This design was run with a modified .lib file in place of the original IHP SG13G2 PDK's. Gate delays, capacitances and power were changed (see the excerpt below), so these are not the results of the original IHP SG13G2. The PDK's .lef, .gds and wire RC files are unchanged.

### src/rtl/ssd_scan_ctrl_pkg.sv
// ============================================================================
// Module   : ssd_scan_ctrl_pkg
// Purpose  : Shared definitions for the seven-segment scan controller:
//            slot state encoding, digit count and the all-anodes-off pattern.
// Ports    : none (package)
// Revision : 1.0 - initial release
// ============================================================================
`default_nettype none

package ssd_scan_ctrl_pkg;

    // Per-slot phase: DEAD keeps every anode off to suppress ghosting while
    // the digit nibble and anode select change; ON lights the selected digit.
    typedef enum logic [0:0] {
        ST_DEAD = 1'b0,
        ST_ON   = 1'b1
    } scan_state_e;

    localparam int          NUM_DIGITS = 4;
    localparam logic [3:0]  AN_OFF     = 4'b1111;

endpackage : ssd_scan_ctrl_pkg

`default_nettype wire

### src/rtl/ssd_slot_timer.sv
// ============================================================================
// Module   : ssd_slot_timer
// Purpose  : Slot timing for the display scan. Counts DIV cycles per digit
//            slot, steps the digit index 0..3 and sequences DEAD -> ON within
//            each slot. Exposes the next-cycle index/phase so the consumer can
//            register its outputs in step with the timer.
// Ports    : clk             system clock
//            rst_n           asynchronous active-low reset
//            idx_next_o      digit index valid after the coming edge
//            state_on_next_o phase after the coming edge is ON
//            frame_end_o     coming edge ends slot 3 (frame boundary)
// Revision : 1.0 - initial release
// ============================================================================
`default_nettype none

module ssd_slot_timer
    import ssd_scan_ctrl_pkg::*;
#(
    parameter int DIV  = 100000,
    parameter int DEAD = 16
) (
    input  logic       clk,
    input  logic       rst_n,
    output logic [1:0] idx_next_o,
    output logic       state_on_next_o,
    output logic       frame_end_o
);

    localparam int             CW          = (DIV > 1) ? $clog2(DIV) : 1;
    localparam logic [CW-1:0]  c_cnt_last  = CW'(DIV - 1);
    // DEAD=0 never consults this compare; clamp so the cast stays in range.
    localparam logic [CW-1:0]  c_dead_last = CW'((DEAD > 0) ? DEAD - 1 : 0);

    logic [CW-1:0] cnt_q, cnt_d;
    logic [1:0]    idx_q, idx_d;
    scan_state_e   state_q, state_d;
    logic          frame_end;

    always_ff @(posedge clk or negedge rst_n) begin
        if (!rst_n) begin
            cnt_q   <= '0;
            idx_q   <= 2'd0;
            state_q <= ST_DEAD;
        end else begin
            cnt_q   <= cnt_d;
            idx_q   <= idx_d;
            state_q <= state_d;
        end
    end

    always_comb begin
        cnt_d     = cnt_q + 1'b1;
        idx_d     = idx_q;
        state_d   = state_q;
        frame_end = 1'b0;
        if (cnt_q == c_cnt_last) begin
            cnt_d     = '0;
            idx_d     = idx_q + 2'd1;
            state_d   = (DEAD == 0) ? ST_ON : ST_DEAD;
            frame_end = (idx_q == 2'd3);
        end else if (state_q == ST_DEAD && (DEAD == 0 || cnt_q == c_dead_last)) begin
            state_d = ST_ON;
        end
    end

    assign idx_next_o      = idx_d;
    assign state_on_next_o = (state_d == ST_ON);
    assign frame_end_o     = frame_end;

endmodule : ssd_slot_timer

`default_nettype wire

### src/rtl/ssd_scan_ctrl.sv
// ============================================================================
// Module   : ssd_scan_ctrl
// Purpose  : Time-multiplexed scan controller for a 4-digit common-anode
//            seven-segment display. Feeds one nibble per slot to the hex
//            decoder and drives active-low anodes with dead time, leading-zero
//            blanking and frame-synchronous (tear-free) value updates.
// Ports    : clk            system clock
//            rst_n          asynchronous active-low reset
//            value_i[15:0]  value to display, [15:12] = leftmost digit 3
//            load_i         strobe: capture value_i into the pending register
//            blank_en_i     suppress leading zeros
//            dp_mask_i[3:0] decimal point enable per digit
//            digit_o[3:0]   nibble for the decoder
//            an_o[3:0]      active-low anode enables, an_o[k] = digit k
//            dp_n_o         active-low decimal point
//            frame_tick_o   one-cycle pulse at each frame boundary
//            upd_pending_o  a loaded value awaits the next frame boundary
// Revision : 1.0 - initial release
// ============================================================================
`default_nettype none

module ssd_scan_ctrl
    import ssd_scan_ctrl_pkg::*;
#(
    parameter int DIV  = 100000,
    parameter int DEAD = 16
) (
    input  logic        clk,
    input  logic        rst_n,
    input  logic [15:0] value_i,
    input  logic        load_i,
    input  logic        blank_en_i,
    input  logic [3:0]  dp_mask_i,
    output logic [3:0]  digit_o,
    output logic [3:0]  an_o,
    output logic        dp_n_o,
    output logic        frame_tick_o,
    output logic        upd_pending_o
);

    logic [1:0]            idx_next;
    logic                  state_on_next;
    logic                  frame_end;

    logic [15:0]           shown_q, shown_d;
    logic [15:0]           pending_q, pending_d;
    logic                  upd_pending_q, upd_pending_d;
    logic [3:0]            an_q, an_d;
    logic [3:0]            digit_q, digit_d;
    logic                  dp_n_q, dp_n_d;
    logic                  frame_tick_q;
    logic [NUM_DIGITS-1:0] lz_blank;
    logic                  lit;

    ssd_slot_timer #(
        .DIV  (DIV),
        .DEAD (DEAD)
    ) u_timer (
        .clk             (clk),
        .rst_n           (rst_n),
        .idx_next_o      (idx_next),
        .state_on_next_o (state_on_next),
        .frame_end_o     (frame_end)
    );

    // All outputs are computed from next-cycle timer values and the value that
    // will be shown next cycle, so they switch on the same edge as the index.
    always_comb begin
        shown_d       = shown_q;
        pending_d     = pending_q;
        upd_pending_d = upd_pending_q;

        // Boundary transfer first; a coincident load then re-arms pending
        // with the new value, so nothing is lost.
        if (frame_end && upd_pending_q) begin
            shown_d       = pending_q;
            upd_pending_d = 1'b0;
        end
        if (load_i) begin
            pending_d     = value_i;
            upd_pending_d = 1'b1;
        end

        // Digit k blanks when it and every digit to its left are zero.
        lz_blank = '0;
        if (blank_en_i) begin
            lz_blank[1] = (shown_d[15:4]  == 12'h000);
            lz_blank[2] = (shown_d[15:8]  == 8'h00);
            lz_blank[3] = (shown_d[15:12] == 4'h0);
        end

        digit_d = shown_d[{idx_next, 2'b00} +: 4];
        lit     = state_on_next && !lz_blank[idx_next];
        an_d    = lit ? ~(4'b0001 << idx_next) : AN_OFF;
        dp_n_d  = lit ? ~dp_mask_i[idx_next] : 1'b1;
    end

    always_ff @(posedge clk or negedge rst_n) begin
        if (!rst_n) begin
            shown_q       <= 16'h0000;
            pending_q     <= 16'h0000;
            upd_pending_q <= 1'b0;
            an_q          <= AN_OFF;
            digit_q       <= 4'h0;
            dp_n_q        <= 1'b1;
            frame_tick_q  <= 1'b0;
        end else begin
            shown_q       <= shown_d;
            pending_q     <= pending_d;
            upd_pending_q <= upd_pending_d;
            an_q          <= an_d;
            digit_q       <= digit_d;
            dp_n_q        <= dp_n_d;
            frame_tick_q  <= frame_end;
        end
    end

    assign digit_o       = digit_q;
    assign an_o          = an_q;
    assign dp_n_o        = dp_n_q;
    assign frame_tick_o  = frame_tick_q;
    assign upd_pending_o = upd_pending_q;

endmodule : ssd_scan_ctrl

`default_nettype wire

### config.mk
export PLATFORM = ihp-sg13g2
export DESIGN_NAME = ssd_scan_ctrl
export DESIGN_NICKNAME = d
export VERILOG_FILES = /design/src/rtl/ssd_scan_ctrl_pkg.sv /design/src/rtl/ssd_slot_timer.sv /design/src/rtl/ssd_scan_ctrl.sv
export SDC_FILE = /design/constraint.sdc
export NUM_CORES = 1
export LEC_CHECK = 0
export BUFFER_PORTS_ARGS = -buffer_cell sg13g2_buf_2
export CORE_ASPECT_RATIO = 0.9
export CORE_MARGIN = 25
export CORE_UTILIZATION = 45
export DETAILED_ROUTE_END_ITERATION = 7
export LIB_FILES = /design/modified/sg13g2_stdcell_typ_1p20V_25C.lib
export PLACE_DENSITY = 0.63
export SLEW_MARGIN = 20
export SYNTH_ARGS = -nofsm -noshare
export SYNTH_HDL_FRONTEND = slang
export SYNTH_SLANG_ARGS = --single-unit
### constraint.sdc
create_clock -name clk -period 2.1 [get_ports clk]
set_input_delay 0.105 -clock clk [delete_from_list [all_inputs] [get_ports clk]]
set_output_delay 0.105 -clock clk [all_outputs]
set_load 0.01 [all_outputs]
### ihp-sg13g2_excerpts/config.mk
# From ihp-sg13g2/config.mk (excerpt)
# A value set with ?= is a default, which the design's own settings replace.
export DONT_USE_CELLS += \
sg13g2_lgcp_1 \
sg13g2_sighold \
sg13g2_slgcp_1 \
sg13g2_dfrbp_2
export CORE_MARGIN ?= 17.5
export PLACE_DENSITY ?= 0.65
export MIN_ROUTING_LAYER    ?= Metal2
export MAX_ROUTING_LAYER    ?= Metal5
### ihp-sg13g2_excerpts/tech.lef
# From ihp-sg13g2/lef/sg13g2_tech.lef (excerpt)
LAYER Metal2
  TYPE ROUTING ;
  DIRECTION VERTICAL ;
  PITCH 0.48 ;
  WIDTH 0.20 ;
END Metal2
LAYER Metal3
  TYPE ROUTING ;
  DIRECTION HORIZONTAL ;
  PITCH 0.42 ;
  WIDTH 0.20 ;
END Metal3
LAYER Metal4
  TYPE ROUTING ;
  DIRECTION VERTICAL ;
  PITCH 0.48 ;
  WIDTH 0.20 ;
END Metal4
LAYER Metal5
  TYPE ROUTING ;
  DIRECTION HORIZONTAL ;
  PITCH 0.42 ;
  WIDTH 0.20 ;
END Metal5
# From ihp-sg13g2/lef/sg13g2_stdcell.lef (excerpt)
SITE CoreSite
  CLASS CORE ;
  SIZE 0.48 BY 3.78 ;
END CoreSite
### ihp-sg13g2_excerpts/setRC.tcl
# From ihp-sg13g2/setRC.tcl (excerpt)
# kohm/um and pF/um, for estimates until the routed wires are extracted.
set_layer_rc -layer Metal2 -resistance 2.53519E-03 -capacitance 1.69121E-04
set_layer_rc -layer Metal3 -resistance 1.54329E-03 -capacitance 1.82832E-04
set_layer_rc -layer Metal4 -resistance 6.31424E-04 -capacitance 1.66454E-04
set_layer_rc -layer Metal5 -resistance 6.84051E-04 -capacitance 8.57431E-05
set_wire_rc -signal -resistance 2.07259E-03 -capacitance 1.73072E-04
set_wire_rc -clock -resistance 2.48603E-03 -capacitance 1.44812E-04
### ihp-sg13g2_excerpts/modified/cells.lib
/* modified .lib (not the original values) */
/* Excerpt of the modified library that the flow read. It holds, for a selection of cell families,
   the type with the most total area after synthesis of the first run. It also covers part of the
   worst setup path after layout of the first run. Delay tables are given for some arcs of that
   path, cut to the rows and columns near its slews and loads. Where several tables fit an arc's
   edges, the slowest sets its delay; tables that set no delay on this path are left out. The other
   tables are samples, cut to their first index points. Everything else is left out. */
/* /design/modified/sg13g2_stdcell_typ_1p20V_25C.lib (modified) */
library (sg13g2_stdcell_typ_1p20V_25C) {
  delay_model : table_lookup;
  capacitive_load_unit (1,pf);
  leakage_power_unit : "1pW";
  time_unit : "1ns";
  voltage_unit : "1V";
  nom_voltage : 1.2;
  power_lut_template (POWER_7x7ds1) {
    variable_1 : input_transition_time;
    variable_2 : total_output_net_capacitance;
  }
  lu_table_template (TIMING_DELAY_7x7ds1) {
    variable_1 : input_net_transition;
    variable_2 : total_output_net_capacitance;
  }
  power_lut_template (passive_POWER_7x1ds1) {
    variable_1 : input_transition_time;
  }
  cell (sg13g2_a21oi_1) {
    area : 9.072;
    cell_leakage_power : 49.2251;
    pin (Y) {
      direction : "output";
      function : "!((A1*A2)+B1)";
      max_capacitance : 0.3;
    }
    pin (A1) {
      direction : "input";
      capacitance : 0.00277281;
      rise_capacitance : 0.00274705;
      fall_capacitance : 0.00279857;
    }
    pin (A2) {
      direction : "input";
      capacitance : 0.00280553;
      rise_capacitance : 0.00284815;
      fall_capacitance : 0.00276291;
    }
    pin (B1) {
      direction : "input";
      capacitance : 0.00264803;
      rise_capacitance : 0.0027129;
      fall_capacitance : 0.00258317;
    }
  }
  cell (sg13g2_a221oi_1) {
    area : 14.5152;
    pin (Y) {
      direction : "output";
      function : "!((A1*A2)+(B1*B2)+C1)";
      max_capacitance : 0.3;
      timing () {
        related_pin : "B1";
        timing_sense : negative_unate;
        timing_type : combinational;
        when : "(A1 * !A2 * B2 * !C1)";
        cell_rise (TIMING_DELAY_7x7ds1) {
          index_1 ("0.0186, 0.0966, 0.174");
          index_2 ("0.001, 0.0234, 0.039");
          values ( \
            "0.09639, 0.299194, 0.438125", \
            "0.123326, 0.32921, 0.468743", \
            "0.143002, 0.355436, 0.49532" \
          );
        }
      }
    }
    pin (A1) {
      direction : "input";
      capacitance : 0.00272923;
      rise_capacitance : 0.00270595;
      fall_capacitance : 0.0027525;
    }
    pin (A2) {
      direction : "input";
      capacitance : 0.00276227;
      rise_capacitance : 0.0028067;
      fall_capacitance : 0.00271785;
    }
    pin (B1) {
      direction : "input";
      capacitance : 0.00269057;
      rise_capacitance : 0.00268291;
      fall_capacitance : 0.00269822;
    }
    pin (B2) {
      direction : "input";
      capacitance : 0.00277894;
      rise_capacitance : 0.00283843;
      fall_capacitance : 0.00271946;
    }
    pin (C1) {
      direction : "input";
      capacitance : 0.00262743;
      rise_capacitance : 0.0026987;
      fall_capacitance : 0.00255616;
    }
  }
  cell (sg13g2_and2_1) {
    area : 9.072;
    cell_leakage_power : 90.8226;
    pin (X) {
      direction : "output";
      function : "(A*B)";
      max_capacitance : 0.3;
      timing () {
        related_pin : "A";
        timing_sense : positive_unate;
        timing_type : combinational;
        cell_rise (TIMING_DELAY_7x7ds1) {
          index_1 ("0.0966, 0.174, 0.3294");
          index_2 ("0.001, 0.0234");
          values ( \
            "0.0906082, 0.154785", \
            "0.110042, 0.174979", \
            "0.137509, 0.20513" \
          );
        }
      }
    }
    pin (A) {
      direction : "input";
      capacitance : 0.00277139;
      rise_capacitance : 0.00277336;
      fall_capacitance : 0.00276941;
    }
    pin (B) {
      direction : "input";
      capacitance : 0.00276437;
      rise_capacitance : 0.00282256;
      fall_capacitance : 0.00270619;
    }
  }
  cell (sg13g2_buf_4) {
    area : 14.5152;
    cell_leakage_power : 280.004;
    pin (X) {
      direction : "output";
      function : "A";
      max_capacitance : 1.2;
    }
    pin (A) {
      direction : "input";
      capacitance : 0.00307278;
      rise_capacitance : 0.00320314;
      fall_capacitance : 0.00294244;
    }
  }
  cell (sg13g2_dfrbpq_1) {
    area : 48.9888;
    cell_leakage_power : 362.466;
    pin (Q) {
      direction : "output";
      function : "IQ";
      max_capacitance : 0.3;
      timing () {
        related_pin : "CLK";
        timing_sense : non_unate;
        timing_type : rising_edge;
        cell_rise (TIMING_DELAY_7x7ds1) {
          index_1 ("0.0186, 0.0966");
          index_2 ("0.0234, 0.039, 0.0648");
          values ( \
            "0.214909, 0.256926, 0.32664", \
            "0.251911, 0.29404, 0.363407" \
          );
        }
      }
    }
    pin (CLK) {
      direction : "input";
      capacitance : 0.00271429;
      rise_capacitance : 0.00290996;
      fall_capacitance : 0.002486;
      internal_power () {
        rise_power (passive_POWER_7x1ds1) {
          index_1 ("0.0186, 0.0966");
          values ( \
            "0.0130352, 0.0125794" \
          );
        }
      }
    }
    pin (D) {
      direction : "input";
      capacitance : 0.00139123;
      rise_capacitance : 0.00138134;
      fall_capacitance : 0.00140113;
    }
    pin (RESET_B) {
      direction : "input";
      capacitance : 0.00498493;
      rise_capacitance : 0.00499466;
      fall_capacitance : 0.00497681;
    }
    ff (IQ,IQN) {
      clear : "RESET_B'";
      clocked_on : "CLK";
      next_state : "D";
    }
  }
  cell (sg13g2_dlygate4sd3_1) {
    area : 16.3296;
    pin (X) {
      direction : "output";
      function : "A";
      max_capacitance : 0.3;
      timing () {
        related_pin : "A";
        timing_sense : positive_unate;
        timing_type : combinational;
        cell_fall (TIMING_DELAY_7x7ds1) {
          index_1 ("0.0186, 0.0966");
          index_2 ("0.001, 0.0234");
          values ( \
            "0.595824, 0.725506", \
            "0.667444, 0.797087" \
          );
        }
      }
    }
    pin (A) {
      direction : "input";
      capacitance : 0.00124645;
      rise_capacitance : 0.00123102;
      fall_capacitance : 0.00126189;
    }
  }
  cell (sg13g2_inv_1) {
    area : 5.4432;
    cell_leakage_power : 36.5419;
    pin (Y) {
      direction : "output";
      function : "!(A)";
      max_capacitance : 0.3;
      timing () {
        related_pin : "A";
        timing_sense : negative_unate;
        timing_type : combinational;
        cell_rise (TIMING_DELAY_7x7ds1) {
          index_1 ("0.0186, 0.0966");
          index_2 ("0.001, 0.0234, 0.039");
          values ( \
            "0.0250889, 0.103574, 0.156327", \
            "0.0485967, 0.155402, 0.210257" \
          );
        }
      }
    }
    pin (A) {
      direction : "input";
      capacitance : 0.00361299;
      rise_capacitance : 0.00367819;
      fall_capacitance : 0.00354779;
    }
  }
  cell (sg13g2_mux2_1) {
    area : 18.144;
    cell_leakage_power : 169.974;
    pin (X) {
      direction : "output";
      function : "(!S*A0)+(S*A1)";
      max_capacitance : 0.3;
      timing () {
        related_pin : "A0";
        timing_sense : positive_unate;
        timing_type : combinational;
        cell_rise (TIMING_DELAY_7x7ds1) {
          index_1 ("0.0186, 0.0966");
          index_2 ("0.001, 0.0234");
          values ( \
            "0.0730967, 0.138437", \
            "0.105955, 0.171603" \
          );
        }
      }
      internal_power () {
        related_pin : "S";
        rise_power (POWER_7x7ds1) {
          index_1 ("0.0186, 0.0966, 0.174");
          index_2 ("0.001, 0.0234, 0.039");
          values ( \
            "0.0124352, 0.0129566, 0.0129943", \
            "0.01231, 0.012805, 0.012885", \
            "0.0122673, 0.0126653, 0.0127497" \
          );
        }
      }
    }
    pin (A0) {
      direction : "input";
      capacitance : 0.00255811;
      rise_capacitance : 0.00259717;
      fall_capacitance : 0.00251903;
    }
    pin (A1) {
      direction : "input";
      capacitance : 0.00265384;
      rise_capacitance : 0.00269275;
      fall_capacitance : 0.00261493;
    }
    pin (S) {
      direction : "input";
      capacitance : 0.00464629;
      rise_capacitance : 0.00468886;
      fall_capacitance : 0.00460371;
    }
  }
  cell (sg13g2_nand3_1) {
    area : 9.072;
    cell_leakage_power : 59.2857;
    pin (Y) {
      direction : "output";
      function : "!(A*B*C)";
      max_capacitance : 0.3;
    }
    pin (A) {
      direction : "input";
      capacitance : 0.00354212;
      rise_capacitance : 0.00358636;
      fall_capacitance : 0.00349787;
    }
    pin (B) {
      direction : "input";
      capacitance : 0.00370167;
      rise_capacitance : 0.00383134;
      fall_capacitance : 0.00357201;
    }
    pin (C) {
      direction : "input";
      capacitance : 0.00366438;
      rise_capacitance : 0.00381331;
      fall_capacitance : 0.00351545;
    }
  }
  cell (sg13g2_nand3b_1) {
    area : 12.7008;
    pin (Y) {
      direction : "output";
      function : "!(!A_N*B*C)";
      max_capacitance : 0.3;
      timing () {
        related_pin : "C";
        timing_sense : negative_unate;
        timing_type : combinational;
        cell_fall (TIMING_DELAY_7x7ds1) {
          index_1 ("0.0966, 0.174");
          index_2 ("0.001, 0.0234, 0.039");
          values ( \
            "0.0758473, 0.201986, 0.285393", \
            "0.0907177, 0.225195, 0.309687" \
          );
        }
      }
    }
    pin (A_N) {
      direction : "input";
      capacitance : 0.00273375;
      rise_capacitance : 0.0027706;
      fall_capacitance : 0.00269689;
    }
    pin (B) {
      direction : "input";
      capacitance : 0.0036569;
      rise_capacitance : 0.00378691;
      fall_capacitance : 0.00352688;
    }
    pin (C) {
      direction : "input";
      capacitance : 0.0036775;
      rise_capacitance : 0.00382671;
      fall_capacitance : 0.00352829;
    }
  }
  cell (sg13g2_nor4_1) {
    area : 10.8864;
    cell_leakage_power : 45.8904;
    pin (Y) {
      direction : "output";
      function : "!(A+B+C+D)";
      max_capacitance : 0.3;
      timing () {
        related_pin : "A";
        timing_sense : negative_unate;
        timing_type : combinational;
        cell_rise (TIMING_DELAY_7x7ds1) {
          index_1 ("0.0186, 0.0966, 0.174");
          index_2 ("0.001, 0.0234, 0.039");
          values ( \
            "0.128616, 0.424688, 0.628227", \
            "0.156689, 0.453627, 0.657681", \
            "0.175393, 0.47506, 0.679518" \
          );
        }
      }
    }
    pin (A) {
      direction : "input";
      capacitance : 0.00310622;
      rise_capacitance : 0.0030705;
      fall_capacitance : 0.00314193;
    }
    pin (B) {
      direction : "input";
      capacitance : 0.00312312;
      rise_capacitance : 0.00311362;
      fall_capacitance : 0.0031326;
    }
    pin (C) {
      direction : "input";
      capacitance : 0.00309122;
      rise_capacitance : 0.00310562;
      fall_capacitance : 0.00307682;
    }
    pin (D) {
      direction : "input";
      capacitance : 0.00294589;
      rise_capacitance : 0.00304144;
      fall_capacitance : 0.00285036;
    }
  }
  cell (sg13g2_o21ai_1) {
    area : 9.072;
    cell_leakage_power : 53.1888;
    pin (Y) {
      direction : "output";
      function : "!((A1+A2)*B1)";
      max_capacitance : 0.3;
      timing () {
        related_pin : "B1";
        timing_sense : negative_unate;
        timing_type : combinational;
        when : "(!A1 * A2)";
        cell_rise (TIMING_DELAY_7x7ds1) {
          index_1 ("0.0186, 0.0966");
          index_2 ("0.001, 0.0234");
          values ( \
            "0.0275219, 0.109056", \
            "0.0524916, 0.154619" \
          );
        }
      }
      internal_power () {
        related_pin : "B1";
        rise_power (POWER_7x7ds1) {
          index_1 ("0.0186, 0.0966, 0.174");
          index_2 ("0.001, 0.0234, 0.039");
          values ( \
            "0.00193328, 0.00251954, 0.00251084", \
            "0.0017582, 0.0022501, 0.00229459", \
            "0.00192746, 0.00208497, 0.00224063" \
          );
        }
      }
    }
    pin (A1) {
      direction : "input";
      capacitance : 0.0034727;
      rise_capacitance : 0.00356811;
      fall_capacitance : 0.00337729;
    }
    pin (A2) {
      direction : "input";
      capacitance : 0.00344082;
      rise_capacitance : 0.00363337;
      fall_capacitance : 0.00324827;
    }
    pin (B1) {
      direction : "input";
      capacitance : 0.00330592;
      rise_capacitance : 0.00339861;
      fall_capacitance : 0.00321323;
    }
  }
  cell (sg13g2_or4_1) {
    area : 14.5152;
    cell_leakage_power : 83.153;
    pin (X) {
      direction : "output";
      function : "(A+B+C+D)";
      max_capacitance : 0.3;
      timing () {
        related_pin : "A";
        timing_sense : positive_unate;
        timing_type : combinational;
        cell_rise (TIMING_DELAY_7x7ds1) {
          index_1 ("0.0186, 0.0966");
          index_2 ("0.001, 0.0234");
          values ( \
            "0.0736295, 0.149538", \
            "0.120587, 0.196329" \
          );
        }
      }
    }
    pin (A) {
      direction : "input";
      capacitance : 0.0024067;
      rise_capacitance : 0.00241895;
      fall_capacitance : 0.00239445;
    }
    pin (B) {
      direction : "input";
      capacitance : 0.00232235;
      rise_capacitance : 0.00235499;
      fall_capacitance : 0.00228972;
    }
    pin (C) {
      direction : "input";
      capacitance : 0.00229188;
      rise_capacitance : 0.00233929;
      fall_capacitance : 0.00224448;
    }
    pin (D) {
      direction : "input";
      capacitance : 0.00221553;
      rise_capacitance : 0.00231251;
      fall_capacitance : 0.00211855;
    }
  }
  cell (sg13g2_xnor2_1) {
    area : 14.5152;
    cell_leakage_power : 157.761;
    pin (Y) {
      direction : "output";
      function : "!(A^B)";
      max_capacitance : 0.3;
      timing () {
        related_pin : "A";
        timing_sense : non_unate;
        timing_type : combinational;
        cell_rise (TIMING_DELAY_7x7ds1) {
          index_1 ("0.0186, 0.0966");
          index_2 ("0.001, 0.0234, 0.039");
          values ( \
            "0.0500444, 0.171502, 0.254239", \
            "0.0753828, 0.201096, 0.284169" \
          );
        }
      }
    }
    pin (A) {
      direction : "input";
      capacitance : 0.00680237;
      rise_capacitance : 0.00684253;
      fall_capacitance : 0.00676221;
    }
    pin (B) {
      direction : "input";
      capacitance : 0.00615686;
      rise_capacitance : 0.00618263;
      fall_capacitance : 0.00613108;
    }
  }
}
Results with the modified .lib:
; Word level (Yosys, flattened, before mapping)
; Cells that the tools add are included.
[classes]
add_sub_neg = 2
mul = 0
div = 0
magnitude_cmp = 1
n_eq_ne = 3
shift = 2
mux = 15
n_bitwise = 3
n_reduce_logical = 8
[op_table]
columns = op, count
row1 = "adder 17 x 1 -> 17 bit, second input constant", 1
row2 = "equality test 17 bit, second input constant", 1
row3 = "equality test 17 x 4 -> 1 bit, second input constant", 1
row4 = 2-to-1 mux 17 bit, 1
row5 = 2-to-1 mux 16 bit, 1
row6 = indexed part select 16 x 5 -> 4 bit, 1
row7 = zero test 12 bit, 1
row8 = zero test 8 bit, 1
row9 = 2-to-1 mux 1 bit, 8
row10 = binary-select mux 1 bit (select 2 bit), 2
row11 = zero test 4 bit, 1
row12 = 2-to-1 mux 4 bit, 1
row13 = NOT 4 bit, 1
row14 = "<< shifter 1 x 2 -> 4 bit, first input constant", 1
row15 = logical AND 1 bit, 3
row16 = "less-than comparator 2 x 3 -> 1 bit, second input constant", 1
row17 = 2-to-1 mux 3 bit, 1
row18 = "adder 2 x 1 -> 2 bit, second input constant", 1
row19 = "equality test 2 bit, second input constant", 1
row20 = 2-to-1 mux 2 bit, 1
row21 = NOT 1 bit, 2
row22 = nonzero test 2 bit, 1
row23 = zero test 1 bit, 1
[totals]
reg_bits = 63
latchBits = 0
mem_bits_rw = 0
rom_bits = 0
input_bits = 24
out_inout_bits = 11
wordCells = 44
memories = 0

; Longest topological paths before layout
; Gate-level depths: netlist of the first run.
[depth]
word_depth = 11
mapped_depth = 8
depth_no_buf = 5

; By module
; From an unflattened synthesis of the first run, not the netlist that was laid out.
[hier_totals]
hier_cells = 211
area_unflattened_um2 = 5007.7
[by_module_without_submodules]
columns = mod, n_inst, cells_per_inst, area_per_inst_um2, seq_area_each_um2
row1 = ssd_scan_ctrl, 1, 120, 3264.1, 2106.5
row2 = ssd_slot_timer, 1, 91, 1743.6, 979.8

; Least setup slack after synthesis of the first run
; Ideal clock, no wire load.
[synth_timing]
path_kind = flip-flop to flip-flop
start = register u_timer.cnt_q[0]
end = register shown_q[10]
setup_time_ns = 0.117
arrival_time_ns = 1.384
required_ns = 1.983
setup_slack_ns = 0.598
path_stages_with_launch = 8
n_path_buf = 3
period_less_slack_ns = 1.502
path_cell_list = dfrbpq_1 -> and4_1 -> buf_8 -> nand4_1 -> buf_4 -> nor3_2 -> buf_8 -> mux2_1
[synth_between]
elab_chain_cells = 4
[synth_rtl]
columns = element, line_no
row1 = "start, declared", ssd_slot_timer.sv:34  ; logic [CW-1:0] cnt_q, cnt_d;
row2 = "start signal, assigned", ssd_slot_timer.sv:45  ; cnt_q <= cnt_d;
row3 = equality test 17 bit, ssd_slot_timer.sv:56  ; if (cnt_q == c_cnt_last) begin
row4 = 2-to-1 mux 1 bit, ssd_slot_timer.sv:56
row5 = logical AND 1 bit, ssd_scan_ctrl.sv:75  ; if (frame_end && upd_pending_q) begin
row6 = 2-to-1 mux 16 bit, ssd_scan_ctrl.sv:75
row7 = named net shown_d[10], ssd_scan_ctrl.sv:45  ; logic [15:0] shown_q, shown_d;
row8 = "end signal, assigned", ssd_scan_ctrl.sv:108  ; shown_q <= shown_d;
row9 = "end, declared", ssd_scan_ctrl.sv:45
; The timed path passes the listed nets, and every way through them passes these cells.
; A chain may end at the register's enable or synchronous reset.

; Worst setup path after layout of the first run
[layout_timing]
start = register u_timer.idx_q[1]
end = register dp_n_q, in the netlist dp_n_o
[layout_between]
elab_chain_cells = 11
word_cells_on_any_way = 18
classes_between = add/sub: 1 / eq/ne: 1 / mux: 9 / bitwise: 1 / reduce/logical: 6
[layout_rtl]
columns = element, line_no
row1 = "start, declared", ssd_slot_timer.sv:35  ; logic [1:0] idx_q, idx_d;
row2 = "start signal, assigned", ssd_slot_timer.sv:46  ; idx_q <= idx_d;
row3 = equality test 2 bit, ssd_slot_timer.sv:60  ; frame_end = (idx_q == 2'd3);
row4 = 2-to-1 mux 1 bit, ssd_slot_timer.sv:56
row5 = logical AND 1 bit, ssd_scan_ctrl.sv:75
row6 = 2-to-1 mux 16 bit, ssd_scan_ctrl.sv:75
row7 = "zero test 12 bit, or another cell as far along", ssd_scan_ctrl.sv:87  ; lz_blank[1] = (shown_d[15:4] == 12'h000);
row8 = 2-to-1 mux 3 bit, ssd_scan_ctrl.sv:86  ; if (blank_en_i) begin
row9 = binary-select mux 1 bit (select 2 bit), ssd_scan_ctrl.sv:93  ; lit = state_on_next && !lz_blank[idx_next];
row10 = 2-to-1 mux 1 bit (implied by the code), ssd_scan_ctrl.sv:93
row11 = zero test 1 bit, ssd_scan_ctrl.sv:93
row12 = logical AND 1 bit, ssd_scan_ctrl.sv:93
row13 = 2-to-1 mux 1 bit *, ssd_scan_ctrl.sv:95  ; dp_n_d = lit ? ~dp_mask_i[idx_next] : 1'b1;
row14 = "end signal, assigned", ssd_scan_ctrl.sv:113  ; dp_n_q <= dp_n_d;
row15 = "end, declared", ssd_scan_ctrl.sv:50  ; logic dp_n_q, dp_n_d;
; Every way passes the cells marked *; elsewhere a longest branch is shown, timed or not. The select of a mux whose other input is x is not followed.

; The excerpt's cells in the synthesized netlist of the first run
[synth_cells_by_type]
columns = cell, count, area_um2
row1 = dfrbpq_1, 63, 3086.3
row2 = mux2_1, 32, 580.6
row3 = o21ai_1, 19, 172.4
row4 = a21oi_1, 14, 127.0
row5 = nand3_1, 14, 127.0
row6 = nor4_1, 11, 119.8
row7 = inv_1, 21, 114.3
row8 = xnor2_1, 7, 101.6
row9 = buf_4, 6, 87.1
row10 = a221oi_1, 5, 72.6
row11 = and2_1, 8, 72.6
row12 = or4_1, 5, 72.6
row13 = nand3b_1, 1, 12.7
row14 = other types (17), 80, 834.6
row15 = total, 286, 5581.1

; Cell delays on the worst setup path of the routed design of the first run
; Loads are pin plus wire capacitance. Wire resistance can move a delay away from a plain table lookup.
[layout_launch]
path_kind = flip-flop to flip-flop
launch_clk_at_ns = 0.5513
[layout_arcs]
columns = cell, pins, edges, input_wire_delay_ns, input_transition_ns, load_cap_pF, cell_delay_ns
row1 = dfrbpq_1, CLK to Q, rise to rise, 0.0000, 0.0594, 0.0301, 0.2520
row2 = buf_1, A to X, rise to rise, 0.0004, 0.1237, 0.0311, 0.2958
row3 = and2_1, A to X, rise to rise, 0.0005, 0.2204, 0.0030, 0.1240
row4 = a21oi_1, B1 to Y, rise to fall, 0.0000, 0.0306, 0.0031, 0.0312
row5 = dlygate4sd3_1, A to X, fall to fall, 0.0000, 0.0596, 0.0101, 0.6862
row6 = o21ai_1, B1 to Y, fall to rise, 0.0001, 0.0957, 0.0070, 0.0797
row7 = nand3b_1, C to Y, rise to fall, 0.0001, 0.1179, 0.0062, 0.1096
row8 = a221oi_1, B1 to Y, fall to rise, 0.0001, 0.0828, 0.0021, 0.1284
[layout_path_end]
arrival_time_ns = 2.2594
required_ns = 2.5209
setup_slack_ns = 0.2615

Results with the modified .lib:
==> results_dict.tcl, run 1 <==
set metrics [dict create \
    finalPower_mw 3.11 \
    worstPathArrival_ps 2260 \
    grt_overflow 0 \
    ctsHoldBuffers 27 \
    final-hold-violation-count 0 \
    cts_setup_buffers 0 \
    dpl.hpwl_mm 7.24 \
    vdd_drop_max_v 0.00622 \
    htree_levels 4 \
    violations "max-fanout violations" \
    clk_path_buf_depth 2 \
    ant_nets 0 \
    worstMarginPinSlew_ps 432 \
    wl_per_cell_um 25.6 \
    path_delay_family "buffers and inverters" \
    drt_wl_total_mm 9.74 \
    p_leak_nw 203 \
    drv_cap 0 \
    port_buffers 34 \
    path_class "reg2reg" \
    num_rows 27 \
    min_period_ps 1840 \
    cp_slowest_cell "dlygate4sd3_1" \
    grt_pass1_vias 2529 \
    grt_max_degree 17 \
    fin_skew_ps 3.72 \
    clk_latency_ps 550 \
    cp_max_fo 8 \
    tritoncts "done" \
    gp_congestion 0.513 \
    holdCritPathClass "in2reg" \
    vias 2339 \
    antenna_found_initial 0 \
    synth_seq_cells 63 \
    tns_ps 0 \
    endpoint_kind "flop" \
    preCtsSetupSlack_ps 315 \
    critPathBufInv 2 \
    setup_viol 0 \
    grt_usage_pct 5.40 \
    dieArea_um2 26100 \
    slew_violations 0 \
    finalCritPeriodShare_pct 87.5 \
    critPathRequiredTime_ps 2520 \
    die_h_um 156 \
    drv_fanout 1 \
    die_x_um 167 \
    startpoint_type "flop" \
    grt_setup_unrepaired "no" \
    cts.sinks 63 \
    ctsResizeCount 0 \
    cts_root_buffer "buf_4" \
    drive_gt1_share_pct 15.3 \
    crit_chain "buf_1 > and2_1 > a21oi_1 > dlygate4sd3_1 > o21ai_1 > nand3b_1 > a221oi_1" \
    n_tap_cell 0 \
    area_delta_synth_final_pct 21.1 \
    drt-vias-per-instance 6.16 \
    firstDrtPassIters 4 \
    cp_slowest_stage_delay_ps 690 \
    ys_warn_count 1 \
    pin_count 35 \
    path_clk_slew_ps 60 \
    antenna_cells 0 \
    fin_nets 405 \
    initial_utilization_pct 46.9 \
    synth_area_um2 5580 \
    powerDensity_nw_per_um2 461 \
    status "finished, violations left" \
    n_fill_cell 629 \
    syn_inst 286 \
    syn_area_per_cell_um2 19.5 \
    syn_nets 310 \
    ys_types 30 \
    ys.flop_type "dfrbpq_1" \
    drt_iter0_markers 148 \
    layout_setup_ws_ps 262 \
    maxSlewHeadroom_pct 82.8 \
    grt_pass1_wl_mm 15.8 \
    drc 0 \
    ys_seq_area_share_pct 55.3 \
    fmax_mhz 544 \
    core_um2 11900 \
    numCtsBuffers 17 \
]
==> worst min-delay path: cells and delay by family <==
kind | cells | cell delay (ps)
multiplexers | 1 | 150
buffers and inverters | 2 | 470
==> cell usage after synthesis (8+ instances only) <==
cell | n | area, um2
dfrbpq_1 | 63 | 3090
mux2_1 | 32 | 581
inv_1 | 21 | 114
o21ai_1 | 19 | 172
a21oi_1 | 14 | 127
nand3_1 | 14 | 127
nand2_1 | 12 | 87.1
nor2_1 | 11 | 79.8
nor4_1 | 11 | 120
nand4_1 | 9 | 98.0
and2_1 | 8 | 72.6
buf_1 | 8 | 58.1
nor3_1 | 8 | 72.6
==> final cells by class <==
cell class              instances  area, um2  share of cell area [%]
clock buffers                  18        406                    6.01
inverters                      21        114                    1.69
multi-input cells             185       2160                    32.0
flip-flops and latches         63       3090                    45.7
repair buffers                 93        989                    14.6
==> final timing paths <==
| check | startpoint | endpoint | slack (ps) | cells after the start |
|---|---|---|---|---|
| max reg2reg | u_timer.idx_q[1] | dp_n_o | 260 | 7 |
| min | load_i | pending_q[11] | 210 | 3 |
| min in group asynchronous | rst_n | shown_q[7] | 420 | 2 |
| max | u_timer.idx_q[1] | dp_n_o | 260 | 7 |
| min reg2reg | u_timer.cnt_q[3] | u_timer.cnt_q[3] | 280 | 1 |
| max in group asynchronous | rst_n | u_timer.state_q | 810 | 4 |
==> cell families after synthesis <==
logic type,share of synthesized area (%)
flops,55.3
buf+inv,5.92
mux,10.4
compound gates,7.77
simple gates,17.0
xor+xnor,3.64
==> where the power goes <==
group	internal (mW)	switching [mW]	total [mW]
registers	1.91	0.0122	1.92
clock network	0.770	0.299	1.07
logic	0.0846	0.0354	0.120
==> per-layer routing <==
metal | routed length (um) | global-route usage (%)
Metal5 | 0 | 0
Metal4 | 262 | 0
Metal3 | 4730 | 9.16
Metal2 | 4750 | 12.9
==> cells in the final DEF (no fill, tap or decap), types with 5 or more instances in the layout <==
| master | n |
|---|---|
| nand4_1 | 9 |
| buf_2 | 38 |
| or4_1 | 5 |
| a21oi_1 | 14 |
| buf_1 | 28 |
| and2_1 | 8 |
| and4_1 | 5 |
| nor4_1 | 11 |
| o21ai_1 | 19 |
| dlygate4sd3_1 | 27 |
| nand2_1 | 12 |
| nor3_1 | 8 |
| dfrbpq_1 | 63 |
| nand3_1 | 14 |
| xor2_1 | 7 |
| mux2_1 | 32 |
| buf_8 | 16 |
| inv_1 | 21 |
| nor2_1 | 11 |
| xnor2_1 | 7 |
| a221oi_1 | 5 |
==> flip-flops by register name, indices dropped and copies added, names as in the netlist <==
name / count
dp_n_o: 1
an_o: 4
u_timer.state_q: 1
shown_q: 16
u_timer.idx_q: 2
upd_pending_o: 1
frame_tick_o: 1
digit_o: 4
pending_q: 16
u_timer.cnt_q: 17
==> metrics by stage <==
stage                     instance area [um2]  hold slack [ps]  cells  utilization (%)
final                                    6760              208    380             56.8
after global routing                     6760              197    380             56.8
after CTS                                6760              185    380             56.8
after detailed placement                 5910              269    335             49.7
after global placement                   5910              270    335             49.7
after floorplan                          5580              199    286                -
No activity file was read; power rests on OpenSTA's default activity.
==> inputs of run 2 (changes only) <==
- clock period: 2.1 -> 2 ns (I/O delays scaled with it)
Results with the modified .lib:
==> run 2 against run 1 <==
Non-clock buffer count grew 2. Combinational power is essentially flat. The run still ends with max-fanout violations unresolved. Design area grew 0.16%. Via count grew 0.17%. Clock skew grew 7.3 ps. Fmax grew 1.7%. Clock power grew 6%. Cell count grew 0.53%. First-iteration DRC count shrank 30%. Routed wire length shrank 0.88%. Worst setup slack lost 70 ps.
==> results_dict.tcl, run 2 (synthesized netlist as in run 1, its figures left out) <==
set metrics [dict create \
    top_layer_used "Metal5" \
    final_cell_mix "dfrbpq_1, buf_2, mux2_1, buf_1, dlygate4sd3_1" \
    post_dp_cell_area_um2 5940 \
    pin_count 35 \
    clk_latency_ps 550 \
    fmax_mhz 553 \
    worstPathArrival_ps 2220 \
    antenna_found_initial 0 \
    drt_wl_total_mm 9.66 \
    finalCritPeriodShare_pct 90.4 \
    holdPathStages 4 \
    r2r_slack_ps 190 \
    cts.sinks 63 \
    die_x_um 167 \
    status "finished, violations left" \
    regToRegEndpoint "dp_n_o" \
    placed_cells 338 \
    wl_per_cell_um 25.3 \
    endpoint_kind "flop" \
    n_tap_cell 0 \
    ant_nets 0 \
    design_area_um2 6770 \
    slew_violations 0 \
    cts_root_buffer "buf_4" \
    grt_pass1_wl_mm 15.4 \
    final-hold-violation-count 0 \
    vias 2343 \
    regMostFlops "u_timer.cnt_q" \
    htree_levels 4 \
    drc 0 \
    gp_congestion 0.509 \
    violations "max-fanout violations" \
    drv_cap 0 \
    cp_max_fo 8 \
    dr_wl_metal4_um 132 \
    worstMarginPinSlew_ps 449 \
    route.metal3.wl_mm 4.63 \
    fin_util_pct 56.9 \
    dpl.hpwl_mm 7.16 \
    num_rows 27 \
    cts_setup_buffers 0 \
    min_to "pending_q[2]" \
    firstDrtPassIters 4 \
    port_buffers 34 \
    largest_reg_flops 17 \
    area_delta_synth_final_pct 21.3 \
    holdCritPathClass "in2reg" \
    path_class "reg2reg" \
    fin_skew_ps 11.0 \
    clk_path_buf_depth 2 \
    drt_iter0_markers 104 \
    tritoncts "done" \
    grt_overflow 0 \
    preCtsSetupSlack_ps 221 \
    reg2reg_from "u_timer.idx_q[1]" \
    powerDensity_nw_per_um2 483 \
    grt_usage_pct 5.27 \
    reg2regPathDepth 7 \
    drv_fanout 1 \
    final_cells 382 \
    grt_pass1_vias 2466 \
    critPathRequiredTime_ps 2410 \
    path_clk_slew_ps 60 \
    antenna_cells 0 \
    tns_ps 0 \
    die_h_um 156 \
    grt_setup_unrepaired "no" \
    setup_viol 0 \
    core_um2 11900 \
    drive_gt1_share_pct 16.0 \
    finalPower_mw 3.27 \
    startpoint_type "flop" \
    dieArea_um2 26100 \
    fin_nets 407 \
    p_leak_nw 205 \
    drt-vias-per-instance 6.13 \
    final_common_cell "dfrbpq_1" \
    numCtsBuffers 17 \
    min_period_ps 1810 \
    top_regs "u_timer.cnt_q x17, pending_q x16, shown_q x16" \
    hold_start "load_i" \
    grt_max_degree 17 \
    hold_ws_ps 184 \
    vdd_drop_max_v 0.00963 \
    maxSlewHeadroom_pct 82.1 \
    metal2Wirelength_mm 4.87 \
    layout_setup_ws_ps 192 \
    initial_utilization_pct 46.9 \
]
==> run 2: cell count changes in the layout (fill, tap and decap cells not counted), sizes merged <==
cell | previous run | this run
dlygate4sd3 | 27 | 26
buf | 84 | 87
==> run 2: repair_timing <==
item,CTS,global route
setup endpoints to repair,0,1
endpoints found under the hold margin,23,0
gates resized for setup,0,1
hold buffers,26,0
==> run 2: worst max path at each step <==
stage / startpoint / to / slack [ps]
5_1_grt: u_timer.cnt_q[0] / digit_o[1] / 50
2_1_floorplan: u_timer.cnt_q[0] / shown_q[10] / 500
3_5_place_dp: u_timer.cnt_q[0] / digit_o[3] / 220
3_3_place_gp: u_timer.cnt_q[0] / digit_o[1] / 290
4_1_cts: u_timer.idx_q[1] / dp_n_o / 110
6_report: u_timer.idx_q[1] / dp_n_o / 190
==> run 2: cell type report <==
cell class,instances,area [um2]
Inverter,21,114
Multi-Input combinational cell,185,2160
Clock buffer,18,406
Sequential cell,63,3090
Fill cell,609,5130
Timing Repair Buffer,95,1000
==> run 2: critical path, stage by stage, from the launching register on <==
cell and delay [ps]:
dfrbpq_1 270, buf_2 280, and2_1 110, a21oi_1 30
dlygate4sd3_1 680, nand3_1 60, nand4_1 110, a221oi_1 150
==> run 2: metal layers <==
metal   vias up  track usage, %
Metal1     1255               -
Metal2     1057            12.3
Metal3       29            9.14
Metal4        2               0
Metal5        -               0
==> run 2: power breakdown <==
part           switching, mW  internal [mW]
registers             0.0121           2.01
clock network          0.318          0.808
logic                 0.0361         0.0869
==> inputs of run 3 (changes only) <==
- BUFFER_PORTS_ARGS: -buffer_cell sg13g2_buf_2 -> unset
- DONT_BUFFER_PORTS: unset -> 1
- GPL_TIMING_DRIVEN: unset -> 0
- PLACE_DENSITY: 0.63 -> 0.6
Results with the modified .lib:
==> run 3 against run 2 <==
The flow still finishes with violations (max-fanout violations). Clock skew shrank 5.0 ps. Flip-flop and latch count is the same. Non-clock buffer count shrank 36. Total power shrank 0.73%. Sequential share of layout area grew 1.1 points.
==> results_dict.tcl, run 3 (synthesized netlist as in run 1, its figures left out) <==
set metrics [dict create \
    status "finished, violations left" \
    violations "max-fanout violations" \
    cp_slowest_stage_delay_ps 340 \
    grt_pass1_wl_mm 15.6 \
    worstPathArrival_ps 2320 \
    endpoint_kind "flop" \
    drt-vias-per-instance 6.50 \
    tritoncts "done" \
    initial_utilization_pct 46.9 \
    layout_setup_ws_ps 97.0 \
    vdd_drop_max_v 0.00508 \
    drt_wl_total_mm 10.0 \
    pin_count 35 \
    grt_overflow 0 \
    finalCritPeriodShare_pct 95.1 \
    n_tap_cell 0 \
    grt_pass1_vias 2393 \
    largest_reg_flops 17 \
    clk_path_buf_depth 2 \
    port_buffers 0 \
    gp_congestion 0.513 \
    holdCritPathClass "in2reg" \
    antenna_cells 0 \
    num_rows 27 \
    fin_nets 371 \
    dr_wl_metal4_um 242 \
    die_x_um 167 \
    fin_util_pct 55.6 \
    maxSlewHeadroom_pct 82.3 \
    path_delay_family "simple AND/OR/NAND/NOR gates" \
    cts.sinks 63 \
    dieArea_um2 26100 \
    drive_gt1_share_pct 11.8 \
    antenna_found_initial 0 \
    path_common_cell "a221oi_1" \
    worstMarginPinSlew_ps 444 \
    cp_slowest_cell "nor2_1" \
    grt_usage_pct 5.47 \
    p_leak_nw 209 \
    drv_cap 0 \
    htree_levels 4 \
    fin_skew_ps 5.99 \
    startpoint_type "flop" \
    drv_fanout 2 \
    cts_root_buffer "buf_4" \
    min_period_ps 1900 \
    cp_max_fo 8 \
    slew_violations 0 \
    area_delta_synth_final_pct 18.7 \
    final_cell_mix "dfrbpq_1, mux2_1, dlygate4sd3_1, buf_8" \
    metal2Wirelength_mm 4.75 \
    n_fill_cell 614 \
    setup_viol 0 \
    ant_nets 0 \
    crit_chain "or4_1 > nor2_1 > nand2_2 > buf_1 > a221oi_1 > a221oi_1" \
    final_common_cell "dfrbpq_1" \
    core_um2 11900 \
    fmax_mhz 525 \
    die_h_um 156 \
    regMostFlops "u_timer.cnt_q" \
    path_class "reg2reg" \
    path_clk_slew_ps 60 \
    wl_per_cell_um 29.0 \
    clk_latency_ps 560 \
    final-hold-violation-count 0 \
    dpl.hpwl_mm 7.04 \
    vias 2248 \
    drc 0 \
    critPathRequiredTime_ps 2420 \
    grt_setup_unrepaired "no" \
    drt_iter0_markers 97 \
    preCtsSetupSlack_ps -389 \
    numCtsBuffers 17 \
    critPathBufInv 1 \
    route.metal3.wl_mm 5.02 \
    firstDrtPassIters 6 \
    grt_max_degree 64 \
    powerDensity_nw_per_um2 490 \
    top_regs "u_timer.cnt_q x17, pending_q x16, shown_q x16" \
]
==> run 3: cell types whose count changed in the layout (fill, tap and decap cells not counted), moves of 2 or more <==
cell	previous run	this run
dlygate4sd3_1	26	24
dfrbpq_1	63	58
buf_4	2	6
dfrbpq_2	0	5
buf_8	16	23
buf_2	41	2
buf_1	28	21
==> run 3: metal layers <==
metal | vias up | part of all wire, % | GRT usage [%]
Metal5 | - | 0.040 | 0
Metal4 | 2 | 2.4 | 0.140
Metal3 | 47 | 50 | 9.49
Metal2 | 1011 | 47 | 12.6
Metal1 | 1188 | - | -
==> run 3: path summary, 6_finish.rpt <==
check | start | end | slack, ps | depth (start not counted)
max reg2reg | u_timer.cnt_q[12] | dp_n_o | 100 | 6
min reg2reg | u_timer.cnt_q[3] | u_timer.cnt_q[3] | 280 | 1
min in group asynchronous | rst_n | u_timer.cnt_q[0] | 640 | 2
min | load_i | pending_q[1] | 240 | 3
max | u_timer.cnt_q[12] | dp_n_o | 100 | 6
max in group asynchronous | rst_n | pending_q[15] | 1320 | 2
==> run 3: worst min-delay path: stages <==
cell and delay (ps):
buf_1 170, buf_1 340, mux2_1 170
==> run 3: repair_timing <==
| item | CTS | global route |
|---|---|---|
| pin swaps | 2 | 5 |
| setup endpoints to repair | 18 | 18 |
| gates resized for setup | 6 | 15 |
| setup buffers | 2 | 4 |
| hold buffers | 23 | 2 |
| endpoints found under the hold margin | 83 | 63 |
==> run 3: final cells by class <==
class | instances | area, um2 | area share, %
timing repair buffer | 44 | 635 | 9.59
buffer | 15 | 196 | 2.96
inverter | 21 | 114 | 1.73
clock buffer | 18 | 406 | 6.14
multi-input combinational | 185 | 2180 | 32.9
sequential | 63 | 3100 | 46.7
==> run 3: per-stage QoR <==
step                hold slack (ps)  total power, mW  area (um2)  cells  setup TNS [ps]
floorplan                       194             2.09        5580    286               0
global placement                204             2.09        5580    286               0
detailed placement              204             2.10        5680    299           -4640
CTS                            -348             3.25        6490    342               0
global route                    200             3.35        6620    346               0
finish                          243             3.25        6620    346               0
==> run 3: report_power, final <==
part	total, mW	internal (mW)	switching (mW)
clock network	1.12	0.809	0.315
registers	2.02	2.01	0.0117
logic	0.100	0.0676	0.0324
